## src/rtl/uart_pkg.sv

```systemverilog
// -----------------------------------------------------------------------------
// uart_pkg
// Shared definitions for the x4-oversampling UART receiver:
//   - rx_state_t      : receiver FSM state encoding
//   - SAMPLES_PER_BIT : sample ticks per bit period
//   - MID_SAMPLE      : tick (after start detection) that confirms the start bit
//   - DEFAULT_DATA_BITS
// No ports (package).
// -----------------------------------------------------------------------------
package uart_pkg;

   typedef enum logic [2:0] {
      IDLE,
      START,
      DATA,
      PARITY,
      STOP
   } rx_state_t;

   localparam int unsigned SAMPLES_PER_BIT   = 4;
   localparam int unsigned MID_SAMPLE        = 2;
   localparam int unsigned DEFAULT_DATA_BITS = 8;

endpackage

```

## src/rtl/uart_rx_sync.sv

```systemverilog
// -----------------------------------------------------------------------------
// uart_rx_sync
// Input conditioning for the UART receiver: a SYNC_STAGES-deep synchroniser on
// the asynchronous rx line (resets to idle-high) and a rising-edge detector on
// the baud generator's 4x square wave.
// Ports:
//   clock_in   in  system clock
//   reset_n    in  asynchronous active-low reset
//   baudrateX4 in  4x-baud toggling level (same clock domain)
//   rx         in  asynchronous serial line
//   rx_s       out synchronised rx
//   tick       out one-cycle sample strobe on each baudrateX4 rising edge
// -----------------------------------------------------------------------------
module uart_rx_sync #(
   parameter int unsigned SYNC_STAGES = 2
) (
   input  logic clock_in,
   input  logic reset_n,
   input  logic baudrateX4,
   input  logic rx,
   output logic rx_s,
   output logic tick
);

   logic [SYNC_STAGES-1:0] sync_q;
   logic                   baud_q;

   always_ff @(posedge clock_in or negedge reset_n) begin
      if (!reset_n) begin
         sync_q <= '1;
         baud_q <= 1'b0;
      end else begin
         sync_q <= {sync_q[SYNC_STAGES-2:0], rx};
         baud_q <= baudrateX4;
      end
   end

   assign rx_s = sync_q[SYNC_STAGES-1];
   assign tick = baudrateX4 & ~baud_q;

endmodule

```

## src/rtl/uart_receiver_x4.sv

```systemverilog
// -----------------------------------------------------------------------------
// uart_receiver_x4
// UART receiver (8N1, LSB first) sampling on a 4x-baud strobe. Received bytes
// are held in rx_data with a valid/ack handshake; frame and overrun errors are
// reported as one-cycle pulses.
// Build option: define UART_RX_PARITY_EN for 8E1 framing with parity_error;
// otherwise parity_error is tied low.
// Ports:
//   clock_in      in  system clock
//   reset_n       in  asynchronous active-low reset
//   baudrateX4    in  4x-baud toggling level from the baud generator
//   rx            in  serial line, idle high
//   rx_data       out last good byte
//   rx_valid      out rx_data holds an unacknowledged byte
//   rx_ack        in  consumer acknowledge, clears rx_valid
//   frame_error   out pulse: bad stop bit
//   overrun_error out pulse: good byte dropped because rx_valid was still set
//   parity_error  out pulse: parity mismatch (feature build only)
//   busy          out receiver not in IDLE
// -----------------------------------------------------------------------------
module uart_receiver_x4
   import uart_pkg::*;
#(
   parameter int unsigned DATA_BITS   = DEFAULT_DATA_BITS,
   parameter int unsigned SYNC_STAGES = 2
) (
   input  logic                 clock_in,
   input  logic                 reset_n,
   input  logic                 baudrateX4,
   input  logic                 rx,
   output logic [DATA_BITS-1:0] rx_data,
   output logic                 rx_valid,
   input  logic                 rx_ack,
   output logic                 frame_error,
   output logic                 overrun_error,
   output logic                 parity_error,
   output logic                 busy
);

   localparam int unsigned BW = (DATA_BITS > 1) ? $clog2(DATA_BITS) : 1;
   localparam logic [BW-1:0] LAST_BIT  = BW'(DATA_BITS - 1);
   // START confirms on the MID_SAMPLE-th tick after detection; the detection
   // tick itself leaves samp_cnt at 0, hence the -1.
   localparam logic [1:0]    SAMP_MID  = 2'(MID_SAMPLE - 1);
   localparam logic [1:0]    SAMP_LAST = 2'(SAMPLES_PER_BIT - 1);

   logic rx_s;
   logic tick;

   uart_rx_sync #(
      .SYNC_STAGES(SYNC_STAGES)
   ) u_sync (
      .clock_in  (clock_in),
      .reset_n   (reset_n),
      .baudrateX4(baudrateX4),
      .rx        (rx),
      .rx_s      (rx_s),
      .tick      (tick)
   );

   rx_state_t            state_q, state_d;
   logic [1:0]           samp_q, samp_d;
   logic [BW-1:0]        bit_q, bit_d;
   logic [DATA_BITS-1:0] shift_q, shift_d;
   logic [DATA_BITS-1:0] data_d;
   logic                 valid_d;
   logic                 fe_d, oe_d, pe_d;
`ifdef UART_RX_PARITY_EN
   logic                 par_q, par_d;
`endif

   always_comb begin
      state_d = state_q;
      samp_d  = samp_q;
      bit_d   = bit_q;
      shift_d = shift_q;
      data_d  = rx_data;
      valid_d = rx_valid;
      fe_d    = 1'b0;
      oe_d    = 1'b0;
      pe_d    = 1'b0;
`ifdef UART_RX_PARITY_EN
      par_d   = par_q;
`endif

      if (rx_ack && rx_valid) begin
         valid_d = 1'b0;
      end

      if (tick) begin
         case (state_q)
            IDLE: begin
               if (!rx_s) begin
                  state_d = START;
                  samp_d  = '0;
               end
            end
            START: begin
               samp_d = samp_q + 2'd1;
               if (samp_q == SAMP_MID) begin
                  if (rx_s) begin
                     state_d = IDLE;
                  end else begin
                     state_d = DATA;
                     samp_d  = '0;
                     bit_d   = '0;
                  end
               end
            end
            DATA: begin
               samp_d = samp_q + 2'd1;
               if (samp_q == SAMP_LAST) begin
                  shift_d = {rx_s, shift_q[DATA_BITS-1:1]};
                  bit_d   = bit_q + BW'(1);
                  if (bit_q == LAST_BIT) begin
`ifdef UART_RX_PARITY_EN
                     state_d = PARITY;
`else
                     state_d = STOP;
`endif
                  end
               end
            end
`ifdef UART_RX_PARITY_EN
            PARITY: begin
               samp_d = samp_q + 2'd1;
               if (samp_q == SAMP_LAST) begin
                  par_d   = (^shift_q) ^ rx_s;
                  state_d = STOP;
               end
            end
`endif
            STOP: begin
               samp_d = samp_q + 2'd1;
               if (samp_q == SAMP_LAST) begin
                  state_d = IDLE;
                  // Priority: frame > parity > load/overrun. A same-cycle ack
                  // frees the holding register, so the load wins over overrun.
                  if (!rx_s) begin
                     fe_d = 1'b1;
                  end
`ifdef UART_RX_PARITY_EN
                  else if (par_q) begin
                     pe_d = 1'b1;
                  end
`endif
                  else if (!rx_valid || rx_ack) begin
                     data_d  = shift_q;
                     valid_d = 1'b1;
                  end else begin
                     oe_d = 1'b1;
                  end
               end
            end
            default: state_d = IDLE;
         endcase
      end
   end

   always_ff @(posedge clock_in or negedge reset_n) begin
      if (!reset_n) begin
         state_q       <= IDLE;
         samp_q        <= '0;
         bit_q         <= '0;
         shift_q       <= '0;
         rx_data       <= '0;
         rx_valid      <= 1'b0;
         frame_error   <= 1'b0;
         overrun_error <= 1'b0;
      end else begin
         state_q       <= state_d;
         samp_q        <= samp_d;
         bit_q         <= bit_d;
         shift_q       <= shift_d;
         rx_data       <= data_d;
         rx_valid      <= valid_d;
         frame_error   <= fe_d;
         overrun_error <= oe_d;
      end
   end

`ifdef UART_RX_PARITY_EN
   always_ff @(posedge clock_in or negedge reset_n) begin
      if (!reset_n) begin
         par_q        <= 1'b0;
         parity_error <= 1'b0;
      end else begin
         par_q        <= par_d;
         parity_error <= pe_d;
      end
   end
`else
   assign parity_error = 1'b0;
`endif

   assign busy = (state_q != IDLE);

endmodule

```

## config.mk

```make
export PLATFORM = asap7
export DESIGN_NAME = uart_receiver_x4
export DESIGN_NICKNAME = d
export VERILOG_FILES = /design/src/rtl/uart_pkg.sv /design/src/rtl/uart_rx_sync.sv /design/src/rtl/uart_receiver_x4.sv
export SDC_FILE = /design/constraint.sdc
export NUM_CORES = 1
export LEC_CHECK = 0
export BUFFER_PORTS_ARGS = -buffer_cell BUFx4_ASAP7_75t_R
export CORE_AREA = 1 1 7.6 7.8
export CORNER = WC
export CTS_BUF_LIST = BUFx16f_ASAP7_75t_R
export DETAILED_ROUTE_END_ITERATION = 8
export DIE_AREA = 0 0 8.6 8.8
export PLACE_DENSITY_LB_ADDON = 0.25
export SYNTH_ARGS = -nofsm -noshare
export SYNTH_HDL_FRONTEND = slang
export SYNTH_SLANG_ARGS = --single-unit
```

## constraint.sdc

```tcl
# times in ps, capacitances in fF
create_clock -name clock_in -period 402 [get_ports clock_in]
set_clock_uncertainty 20 [all_clocks]
set_input_delay 60.3 -clock clock_in [delete_from_list [all_inputs] [get_ports clock_in]]
set_output_delay 60.3 -clock clock_in [all_outputs]
set_load 2 [all_outputs]
```

Word-level counts from Yosys, hierarchy flattened. Cells that the tools add are included.

Bitwise operators: 2. $add $sub $neg: 2. Muxes and demuxes: 30. Equal/unequal tests: 12. Reductions and logical operators: 13.

Operators by type and width (number): 2-to-1 mux 3 bit (8); 2-to-1 mux 1 bit (15); inequality test 2 bit (second input constant) (6); one-hot mux 3 bit (4 select lines) (1); AND reduction 5 bit (2); 2-to-1 mux 2 bit (4); equality test 3 bit (second input constant) (2); one-hot mux 2 bit (3 select lines) (1); one-hot mux 3 bit (2 select lines) (1); AND reduction 3 bit (2); AND reduction 6 bit (1); nonzero test 3 bit (2); adder 3 x 1 -> 3 bit (second input constant) (1); equality test 3 x 1 -> 1 bit (second input constant) (1); equality test 3 x 2 -> 1 bit (second input constant) (1); zero test 3 bit (1); adder 2 x 1 -> 2 bit (second input constant) (1); equality test 2 x 1 -> 1 bit (second input constant) (1); equality test 2 bit (second input constant) (1); nonzero test 2 bit (1); OR reduction 2 bit (1); AND 1 bit (1); logical AND 1 bit (1); zero test 1 bit (1); other kinds (2) (2).

Output and inout port bits: 13. Bits in registers: 30. Input port bits: 5.

Logic depth before layout (Yosys ltp). Gate-level depths: netlist of the first run.

Word-level depth: 7. Depth in mapped cells: 8.

Cells and area by module. From an unflattened synthesis of the first run, not the netlist that was laid out.

Cell total of the unflattened synthesis: 146. Area, all modules: 22.045 um2.

Modules (own cells, without submodules): uart_receiver_x4 (sequential area each 10.235 um2, times used 1, cells each 139, area each 20.631 um2); uart_rx_sync (sequential area each 1.137 um2, times used 1, cells each 7, area each 1.414 um2).

Worst setup path before layout of the first run. OpenSTA, ideal clock, no wires.

Path type: reg-to-reg. Start point: reg samp_q[1]. End point: reg rx_data[0]. Arrival time: 327.9 ps. Path buffers: 0. Setup time: 37.7 ps. Required time: 344.3 ps. Path slack: 16.4 ps. Stages on the path, launching flop included: 6. Cell sequence: DFFASRHQNx1 -> NOR2x2 -> NAND2x2 -> OR5x1 -> AND2x2 -> AOI21x1.

Longest elaborated chain between the ends: 2.

RTL lines: from (decl) (line uart_receiver_x4.sv:62) `logic [1:0] samp_q, samp_d;`; from (signal assigned) (line uart_receiver_x4.sv:172) `samp_q <= samp_d;`; equality test 2 bit (line uart_receiver_x4.sv:135) `if (samp_q == SAMP_LAST) begin`; AND reduction 5 bit (no line); to (signal assigned) (line uart_receiver_x4.sv:175) `rx_data <= data_d;`; to (decl) (line uart_receiver_x4.sv:31) `output logic [DATA_BITS-1:0] rx_data,`.

No other way between the ends. A chain may end at the register's enable or synchronous reset.

Worst setup path after layout of the first run.
Start point: reg state_q[2]. End point: out busy.

Longest elaborated chain between the ends: 1.

RTL lines: from (decl) (line uart_receiver_x4.sv:61) `rx_state_t state_q, state_d;`; from (signal assigned) (line uart_receiver_x4.sv:171) `state_q <= state_d;`; nonzero test 3 bit (line uart_receiver_x4.sv:196) `assign busy = (state_q != IDLE);`; to (decl) (line uart_receiver_x4.sv:37) `output logic busy`.

No other way between the ends.

==> results of run 1 <==
[layer usage]
layer | vias to the layer above | wire length [µm] | GRT usage
M1 | 577 | - | -
M2 | 845 | 141 | 0.145
M3 | 75 | 199 | 0.140
M4 | 12 | 36 | 0.0279
M5 | 0 | 8 | 0.0195
M6 | 0 | 0 | 0
M7 | - | 0 | 0
[stage by stage]
stage	std cells	hold slack, ps
global route	257	3.06
CTS	256	0.426
global placement	248	48.3
finish	257	4.67
floorplan	176	-2.54
detailed placement	248	48.7
[power by group]
group	switching [mW]	total (mW)	internal, mW
combinational	0.0487	0.0957	0.0467
clock	0.0299	0.0981	0.0682
sequential	0.00769	0.0804	0.0727
[path summary, 6_finish.rpt]
kind,startpoint,endpoint,slack [ps],cells past startpoint
setup / recovery,state_q[2]$_DFFE_PN0P_,busy,17,4
hold / removal,baudrateX4,u_sync.baud_q$_DFF_PN0_,5,1
setup reg to reg,samp_q[1]$_DFFE_PN0P_,rx_data[5]$_DFFE_PN0P_,20,5
hold reg to reg,u_sync.sync_q[0]$_DFF_PN1_,u_sync.sync_q[1]$_DFF_PN1_,49,1
max in group asynchronous,reset_n,u_sync.sync_q[0]$_DFF_PN1_,287,1
min in group asynchronous,reset_n,rx_data[0]$_DFFE_PN0P_,7,1
[cells in the mapped netlist]
cell | count | area [µm²]
AND2x2 | 11 | 0.962
OR2x2 | 1 | 0.0875
AO21x1 | 3 | 0.262
OA211x2 | 1 | 0.117
OR4x1 | 2 | 0.204
NAND2x2 | 2 | 0.292
AO221x1 | 1 | 0.146
AND2x4 | 1 | 0.146
NOR2x2 | 2 | 0.292
BUFx4f | 1 | 0.117
OAI22x1 | 2 | 0.292
BUFx6f | 3 | 0.437
AND3x2 | 1 | 0.102
INVx3 | 1 | 0.0729
NOR2x1 | 2 | 0.175
AOI21x1 | 17 | 1.98
NAND2x1 | 8 | 0.700
MAJx2 | 1 | 0.131
TIEHIx1 | 1 | 0.0437
AND3x1 | 12 | 1.05
OR3x1 | 2 | 0.175
OAI21x1 | 3 | 0.350
XOR2x2 | 1 | 0.160
TIELOx1 | 1 | 0.0437
BUFx2 | 2 | 0.146
AND5x1 | 1 | 0.117
INVx1 | 19 | 0.831
OR5x1 | 2 | 0.233
AO32x1 | 1 | 0.117
DFFASRHQNx1 | 30 | 11.4
OA21x2 | 9 | 0.919
OR3x2 | 1 | 0.102
BUFx12f | 1 | 0.262
AO21x2 | 1 | 0.102
[logic make-up (layout without fill, tap and decap cells)]
| group | count (synthesis) | count (layout) | share of synthesized area |
|---|---|---|---|
| simple gates | 48 | 48 | 0.206 |
| compound gates | 38 | 38 | 0.190 |
| flops | 30 | 30 | 0.505 |
| buf+inv | 27 | 60 | 0.0828 |
| other cells | 2 | 31 | 0.00388 |
| fa+ha+maj | 1 | 1 | 0.00582 |
| xor+xnor | 1 | 1 | 0.00712 |
[worst max-delay path: cells and delay by family (launching register included)]
family	cells	cell delay, ps
buffers and inverters	2	89
DFF	1	82
and+or+nand+nor	2	77
[registers in the layout, indices dropped and copies added, names as in the netlist]
signal and count:
bit_q 3, frame_error 1, overrun_error 1, samp_q 2, rx_data 8, u_sync.sync_q 2
shift_q 8, rx_valid 1, u_sync.baud_q 1, state_q 3
[layout by cell type (no fill, tap or decap), types with 3 or more instances in the layout]
cell	Yosys	routed
OAI21x1	3	3
AOI21x1	17	17
AO21x1	3	3
BUFx2	2	12
AND2x2	11	11
BUFx4	0	16
DFFASRHQNx1	30	30
NAND2x1	8	8
AND3x1	12	12
BUFx16f	0	5
OA21x2	9	9
TIEHIx1	1	30
INVx1	19	20
[area by class of cell]
type	count	area, µm²	area share
sequential	30	11.4	0.392
multi-input combinational	88	9.21	0.318
timing repair buffer	32	2.97	0.103
clock buffer	5	1.60	0.0553
tap	48	1.40	0.0483
tie	31	1.36	0.0468
inverter	20	0.904	0.0312
clock inverter	3	0.160	0.00553
==> impl_metrics.csv, run 1 <==
group,metric,value,unit
finish,syn2layout_area_growth,28.6,%
clocking,clk_pin_slew,13,ps
flow_run,max-cap-violations,0,
global_routing,grt_pass1_wl,657,µm
floorplanning,die_h,8.80,µm
power,peakVddDrop,2.54,mV
detailed_routing,drtPass1Iterations,3,
global_routing,track_usage,0.0683,
logic_synthesis,yosysSeqAreaShare,0.505,
setup_path,critPathArrivalTime,305,ps
placement,portBuffers,16,
setup_path,cpPeakStageDelay,82,ps
logic_synthesis,ys_seq_elements,30,
setup_path,cp_slowest_cell,"DFFASRHQNx1",
floorplanning,die_w,8.60,µm
floorplanning,ioPinCount,18,
clocking,post_cts_resized,0,
timing,worst_slack,17.1,ps
setup_path,path_max_fanout,12,
worst_hold_path,hold_path.class,"in2reg",
clocking,clock_path_buffers,2,
placement,hpwl,287,µm
global_routing,grt_pass1_vias,1413,
finish,fillCellCount,203,
placement,pre_cts_slack,19.1,ps
finish,utilization,0.685,
timing,relSlewSlack,0.645,
clocking,hold_buffers,0,
detailed_routing,routedWlPerCell,1.50,µm
clocking,cts_root_buffer,"BUFx16f",
timing,maxSlewViolCount,0,
finish,drive_gt1_frac,0.344,
clocking,htreeDepth,2,
timing,rsz0062_at_grt,"false",
finish,num_antenna_cells,0,
finish,final_cell_area,29.0,µm²
detailed_routing,drt_iter0_markers,47,
setup_path,startpoint_type,"flip-flop",
setup_path,critical_path_class,"reg2out",
detailed_routing,vias_per_cell,5.87,
timing,fmaxAchievable,2600,MHz
timing,fin_crit_sh,0.957,
global_routing,gr-total-overflow,0,
clocking,cts_setup_buffers,0,
logic_synthesis,syn_inst,147,
timing,worst_pin_slew,114,ps
timing,fin_setup_tns,0,ps
detailed_routing,routed-via-count,1509,
setup_path,endpoint_kind,"output pin",
detailed_routing,antenna_left,0,
logic_synthesis,postSynthAreaPerCell,0.153,µm²
detailed_routing,drt_wl_total,385,µm
floorplanning,core,42.3,µm²
floorplanning,start_util,0.532,
floorplanning,rows,24,
power,p_leak,326,nW
power,p_total,0.274,mW
logic_synthesis,synth_area,22.5,µm²
finish,final_nets,213,
timing,hold_violations,0,
power,p_per_area,9460,nW/µm²
placement,routabilityCongestion,0.498,
logic_synthesis,yosys_warnings,1,
status,status,"finished, final reports clean",
clocking,cts_tree,"built",
floorplanning,die_area,75.7,µm²
timing,period_needed,385,ps
detailed_routing,drc,0,
setup_path,worst_ep_required_time,322,ps
global_routing,grt_max_degree,31,
clocking,cts_buffers,5,
placement,placedInstanceArea,27.1,µm²
clocking,clock-sinks,30,
clocking,clk_latency,54,ps
setup_path,cp_cell_sequence,"BUFx3 > AND2x2 > NAND2x2 > BUFx4",
timing,finalSetupViolCount,0,
logic_synthesis,synth_cell_types,34,
(Power assumes the default switching activity.)
==> run 2, diff against run 1 <==
CORE_AREA = 1 1 7.7 7.9   (was 1 1 7.6 7.8)
DIE_AREA = 0 0 8.7 8.9   (was 0 0 8.6 8.8)
clock period = 310 ps   (was 402 ps; I/O delays follow)
==> impl_metrics.csv, run 2 (synthesized netlist as in run 1, its figures left out) <==
group,metric,value,unit
status,status,"finished with violations",
status,violations,"setup timing",
timing,period_needed,376,ps
placement,routabilityCongestion,0.486,
finish,syn2layout_area_growth,48.3,%
finish,drive_gt1_frac,0.470,
clocking,cts_buffers,5,
clocking,clock-sinks,30,
finish,num_antenna_cells,0,
power,p_per_area,12600,nW/µm²
global_routing,gr-total-overflow,0,
placement,portBuffers,16,
floorplanning,rows,25,
finish,multiInputGateArea,9.67,µm²
detailed_routing,routedWlPerCell,1.38,µm
floorplanning,start_util,0.503,
timing,worst_slack,-65.9,ps
finish,layout_common_cells,"DFFASRHQNx1, TIEHIx1, BUFx2",
floorplanning,die_h,8.90,µm
power,p_total,0.421,mW
detailed_routing,vias_per_cell,5.64,
worst_hold_path,hold_depth,2,
global_routing,grt_pass1_vias,1645,
power,p_leak,431,nW
finish,utilization,0.746,
timing,rsz0062_at_grt,"true",
detailed_routing,drtPass1Iterations,2,
detailed_routing,wl_m2,151,µm
detailed_routing,drc,0,
floorplanning,ioPinCount,18,
clocking,clk_pin_slew,13,ps
timing,fin_crit_sh,1.21,
setup_path,path_max_fanout,4,
finish,seqCellArea,11.4,µm²
floorplanning,die_w,8.70,µm
detailed_routing,dr_wl_m4,33,µm
setup_path,critical_path_class,"reg2reg",
setup_path,r2r_cells,6,
clocking,cts_tree,"built",
timing,worst_pin_slew,105,ps
timing,fmaxAchievable,2660,MHz
detailed_routing,drt_iter0_markers,7,
detailed_routing,wl_m3,219,µm
timing,finalSetupViolCount,29,
setup_path,endpoint_kind,"flip-flop",
clocking,clock_path_buffers,2,
timing,fin_setup_tns,-1504,ps
clocking,cts_root_buffer,"BUFx16f",
setup_path,startpoint_type,"flip-flop",
detailed_routing,drt_wl_total,414,µm
setup_path,worst_ep_required_time,312,ps
finish,fillCellCount,195,
timing,maxSlewViolCount,0,
detailed_routing,antenna_left,0,
detailed_routing,routed-via-count,1685,
global_routing,track_usage,0.0716,
clocking,clk_latency,54,ps
worst_hold_path,hold_path.class,"in2reg",
placement,hpwl,293,µm
finish,final_nets,253,
setup_path,critPathArrivalTime,378,ps
timing,hold_violations,0,
clocking,htreeDepth,2,
floorplanning,die_area,77.4,µm²
global_routing,grt_max_degree,31,
power,peakVddDrop,3.55,mV
floorplanning,core,44.8,µm²
placement,pre_cts_slack,-65.2,ps
finish,largest_registers,"rx_data x8, shift_q x8",
global_routing,grt_pass1_wl,719,µm
flow_run,max-cap-violations,0,
timing,relSlewSlack,0.672,
setup_path,rrSetupSlack,-66,ps
==> run 2: changes by cell type in the layout (fill, tap and decap cells not counted), moves of 3 or more <==
cell	delta
INVx1	-3
BUFx4f	+3
BUFx6f	+9
BUFx3	+13
BUFx2	+16
==> run 2: routing by layer <==
metal | GRT usage | part of all wire | up-vias
M7 | 0 | 0 | -
M6 | 0 | 0 | 0
M5 | 0.0215 | 0.024 | 0
M4 | 0.0227 | 0.080 | 13
M3 | 0.152 | 0.53 | 84
M2 | 0.151 | 0.36 | 931
M1 | - | - | 657
==> run 2: cell type report <==
type / count / share of cell area
Tap cell: 50 / 0.0436
Clock inverter: 3 / 0.00611
Multi-Input combinational cell: 88 / 0.289
Timing Repair Buffer: 72 / 0.205
Clock buffer: 5 / 0.0480
Tie cell: 31 / 0.0406
Sequential cell: 30 / 0.340
Inverter: 20 / 0.0279
==> run 2: through the flow <==
step	hold WS [ps]	cell area (µm²)	instances
3_5_place_dp	45.1	29.1	273
6_report	12.6	33.4	299
5_1_grt	11.8	33.4	299
3_3_place_gp	45.0	29.1	273
2_1_floorplan	-16.3	23.9	176
4_1_cts	12.2	32.5	293
==> run 2: timing repair <==
action	CTS	global route
hold endpoints to repair	29	0
gates resized for setup	20	14
hold buffers	2	0
setup buffers	10	7
pin swaps	12	14
setup endpoints to repair	29	29
==> run 2: path summary, 6_finish.rpt <==
path / start / to
max: samp_q[1]$_DFFE_PN0P_ / bit_q[2]$_DFFE_PN0P_
min: rx / u_sync.sync_q[0]$_DFF_PN1_
max reg2reg: samp_q[1]$_DFFE_PN0P_ / bit_q[2]$_DFFE_PN0P_
max in group asynchronous: reset_n / u_sync.sync_q[1]$_DFF_PN1_
min in group asynchronous: reset_n / rx_data[0]$_DFFE_PN0P_
min reg2reg: u_sync.sync_q[0]$_DFF_PN1_ / u_sync.sync_q[1]$_DFF_PN1_
==> run 2: critical path, stage by stage, from the launching register on <==
cell and delay (ps):
DFFASRHQNx1 99, BUFx3 40, NAND2x1 14, OR5x1 80, OA21x2 39, OAI21x1 19, OA21x2 33
==> run 2: where the power goes <==
| group | internal [mW] | switching, mW | total, mW |
|---|---|---|---|
| Sequential | 0.0942 | 0.00915 | 0.103 |
| Clock | 0.0893 | 0.0402 | 0.129 |
| Combinational | 0.107 | 0.0801 | 0.188 |
| Total | 0.291 | 0.129 | 0.421 |
==> run 3, diff against run 2 <==
==> constraint.sdc (replaced) <==
# times in ps, capacitances in fF
create_clock -name clock_in -period 310 [get_ports clock_in]
set_clock_uncertainty 20 [all_clocks]
set_input_delay 62 -clock clock_in [delete_from_list [all_inputs] [get_ports clock_in]]
set_output_delay 62 -clock clock_in [all_outputs]
set_load 2 [all_outputs]
==> impl_metrics.csv, run 3 (synthesized netlist as in run 1, its figures left out) <==
group,metric,value,unit
status,status,"finished with violations",
status,violations,"setup timing",
clocking,clock-sinks,30,
placement,routabilityCongestion,0.486,
timing,maxSlewViolCount,0,
setup_path,crit_family,"compound AO/OA/AOI/OAI gates",
setup_path,critPathArrivalTime,391,ps
global_routing,track_usage,0.0728,
setup_path,cp_slowest_cell,"DFFASRHQNx1",
finish,fillCellCount,223,
setup_path,r2r_cells,8,
floorplanning,core,44.8,µm²
floorplanning,ioPinCount,18,
global_routing,grt_pass1_wl,714,µm
detailed_routing,antenna_left,0,
setup_path,cpPeakStageDelay,86,ps
setup_path,r2r-start,"state_q[1]$_DFFE_PN0P_",
finish,num_antenna_cells,0,
clocking,htreeDepth,2,
setup_path,startpoint_type,"flip-flop",
clocking,cts_tree,"built",
setup_path,critical_path_class,"reg2reg",
timing,period_needed,387,ps
placement,hpwl,293,µm
setup_path,critPathBufInv,3,
setup_path,path_max_fanout,4,
power,p_total,0.420,mW
timing,worst_slack,-77.2,ps
detailed_routing,routedWlPerCell,1.43,µm
worst_hold_path,hp-start,"rx",
clocking,cts_root_buffer,"BUFx16f",
worst_hold_path,hold_depth,1,
worst_hold_path,min_to,"u_sync.sync_q[0]$_DFF_PN1_",
detailed_routing,drc,0,
global_routing,gr-total-overflow,0,
worst_hold_path,hold_path.class,"in2reg",
finish,syn2layout_area_growth,45.7,%
floorplanning,die_w,8.70,µm
floorplanning,die_h,8.90,µm
finish,final_cell_area,32.8,µm²
finish,drive_gt1_frac,0.453,
setup_path,cp_cell_sequence,"BUFx6f > BUFx6f > BUFx3 > NAND2x1 > OR5x1 > OA21x2 > OAI21x1 > OA21x2",
global_routing,grt_max_degree,31,
timing,rsz0062_at_grt,"true",
detailed_routing,drt_iter0_markers,36,
finish,final_nets,249,
placement,portBuffers,16,
detailed_routing,routed-via-count,1629,
power,p_per_area,12800,nW/µm²
floorplanning,rows,25,
detailed_routing,drt_wl_total,422,µm
finish,largest_registers,"rx_data x8, shift_q x8",
floorplanning,start_util,0.503,
timing,fmaxAchievable,2580,MHz
power,p_leak,416,nW
detailed_routing,vias_per_cell,5.52,
setup_path,endpoint_kind,"flip-flop",
power,peakVddDrop,3.99,mV
clocking,clock_path_buffers,2,
timing,fin_crit_sh,1.25,
flow_run,max-cap-violations,0,
clocking,hold_buffers,0,
timing,worst_pin_slew,111,ps
clocking,clk_latency,54,ps
timing,fin_setup_tns,-1765,ps
setup_path,rrSetupSlack,-77,ps
detailed_routing,drtPass1Iterations,3,
clocking,clk_pin_slew,13,ps
setup_path,reg2reg_to,"bit_q[2]$_DFFE_PN0P_",
clocking,cts_buffers,5,
timing,relSlewSlack,0.653,
timing,hold_violations,0,
timing,finalSetupViolCount,28,
finish,layout_common_cells,"DFFASRHQNx1, TIEHIx1, BUFx2",
global_routing,grt_pass1_vias,1563,
floorplanning,die_area,77.4,µm²
setup_path,worst_ep_required_time,314,ps
placement,placedInstanceArea,29.1,µm²
-- run 3: worst max-delay path by stage --
stage	from	to	cells past startpoint
floorplan	samp_q[1]$_DFFE_PN0P_	rx_data[0]$_DFFE_PN0P_	5
global route	state_q[1]$_DFFE_PN0P_	bit_q[2]$_DFFE_PN0P_	8
global placement	samp_q[1]$_DFFE_PN0P_	rx_data[1]$_DFFE_PN0P_	5
finish	state_q[1]$_DFFE_PN0P_	bit_q[2]$_DFFE_PN0P_	8
detailed placement	samp_q[1]$_DFFE_PN0P_	rx_data[1]$_DFFE_PN0P_	5
CTS	state_q[1]$_DFFE_PN0P_	bit_q[0]$_DFFE_PN0P_	8
-- run 3: stage by stage --
stage | utilization | instances | worst slack (ps) | hold WS, ps
2_1_floorplan | - | 176 | -67.0 | -0.842
3_3_place_gp | 0.649 | 272 | -58.2 | 48.0
3_5_place_dp | 0.649 | 272 | -65.0 | 48.3
4_1_cts | 0.723 | 291 | -73.9 | 1.53
5_1_grt | 0.732 | 295 | -84.7 | 1.06
6_report | 0.732 | 295 | -77.2 | 2.36
-- run 3: final cells by class --
class | count | area [µm²] | share of cell area
tie | 31 | 1.36 | 0.0413
inverter | 20 | 0.919 | 0.0280
clock inverter | 3 | 0.204 | 0.00622
clock buffer | 5 | 1.60 | 0.0488
timing repair buffer | 68 | 6.43 | 0.196
sequential | 30 | 11.4 | 0.346
tap | 50 | 1.46 | 0.0444
multi-input combinational | 88 | 9.49 | 0.289
-- run 3: power breakdown --
part	internal, mW	total [mW]	switching [mW]
Combinational	0.107	0.188	0.0806
Sequential	0.0942	0.103	0.00906
Clock	0.0893	0.130	0.0402
-- run 3: per-layer routing --
metal	track usage	routed length, µm	up-vias
M5	0.0198	7	0
M1	-	-	649
M4	0.0280	33	12
M2	0.149	155	889
M6	0	0	0
M7	0	0	-
M3	0.155	226	79
-- run 3: what timing repair did --
item | CTS | global route
endpoints found under the hold margin | 0 | 0
setup buffers | 12 | 4
setup endpoints to repair | 29 | 29
pin swaps | 9 | 5
resized for setup | 14 | 5
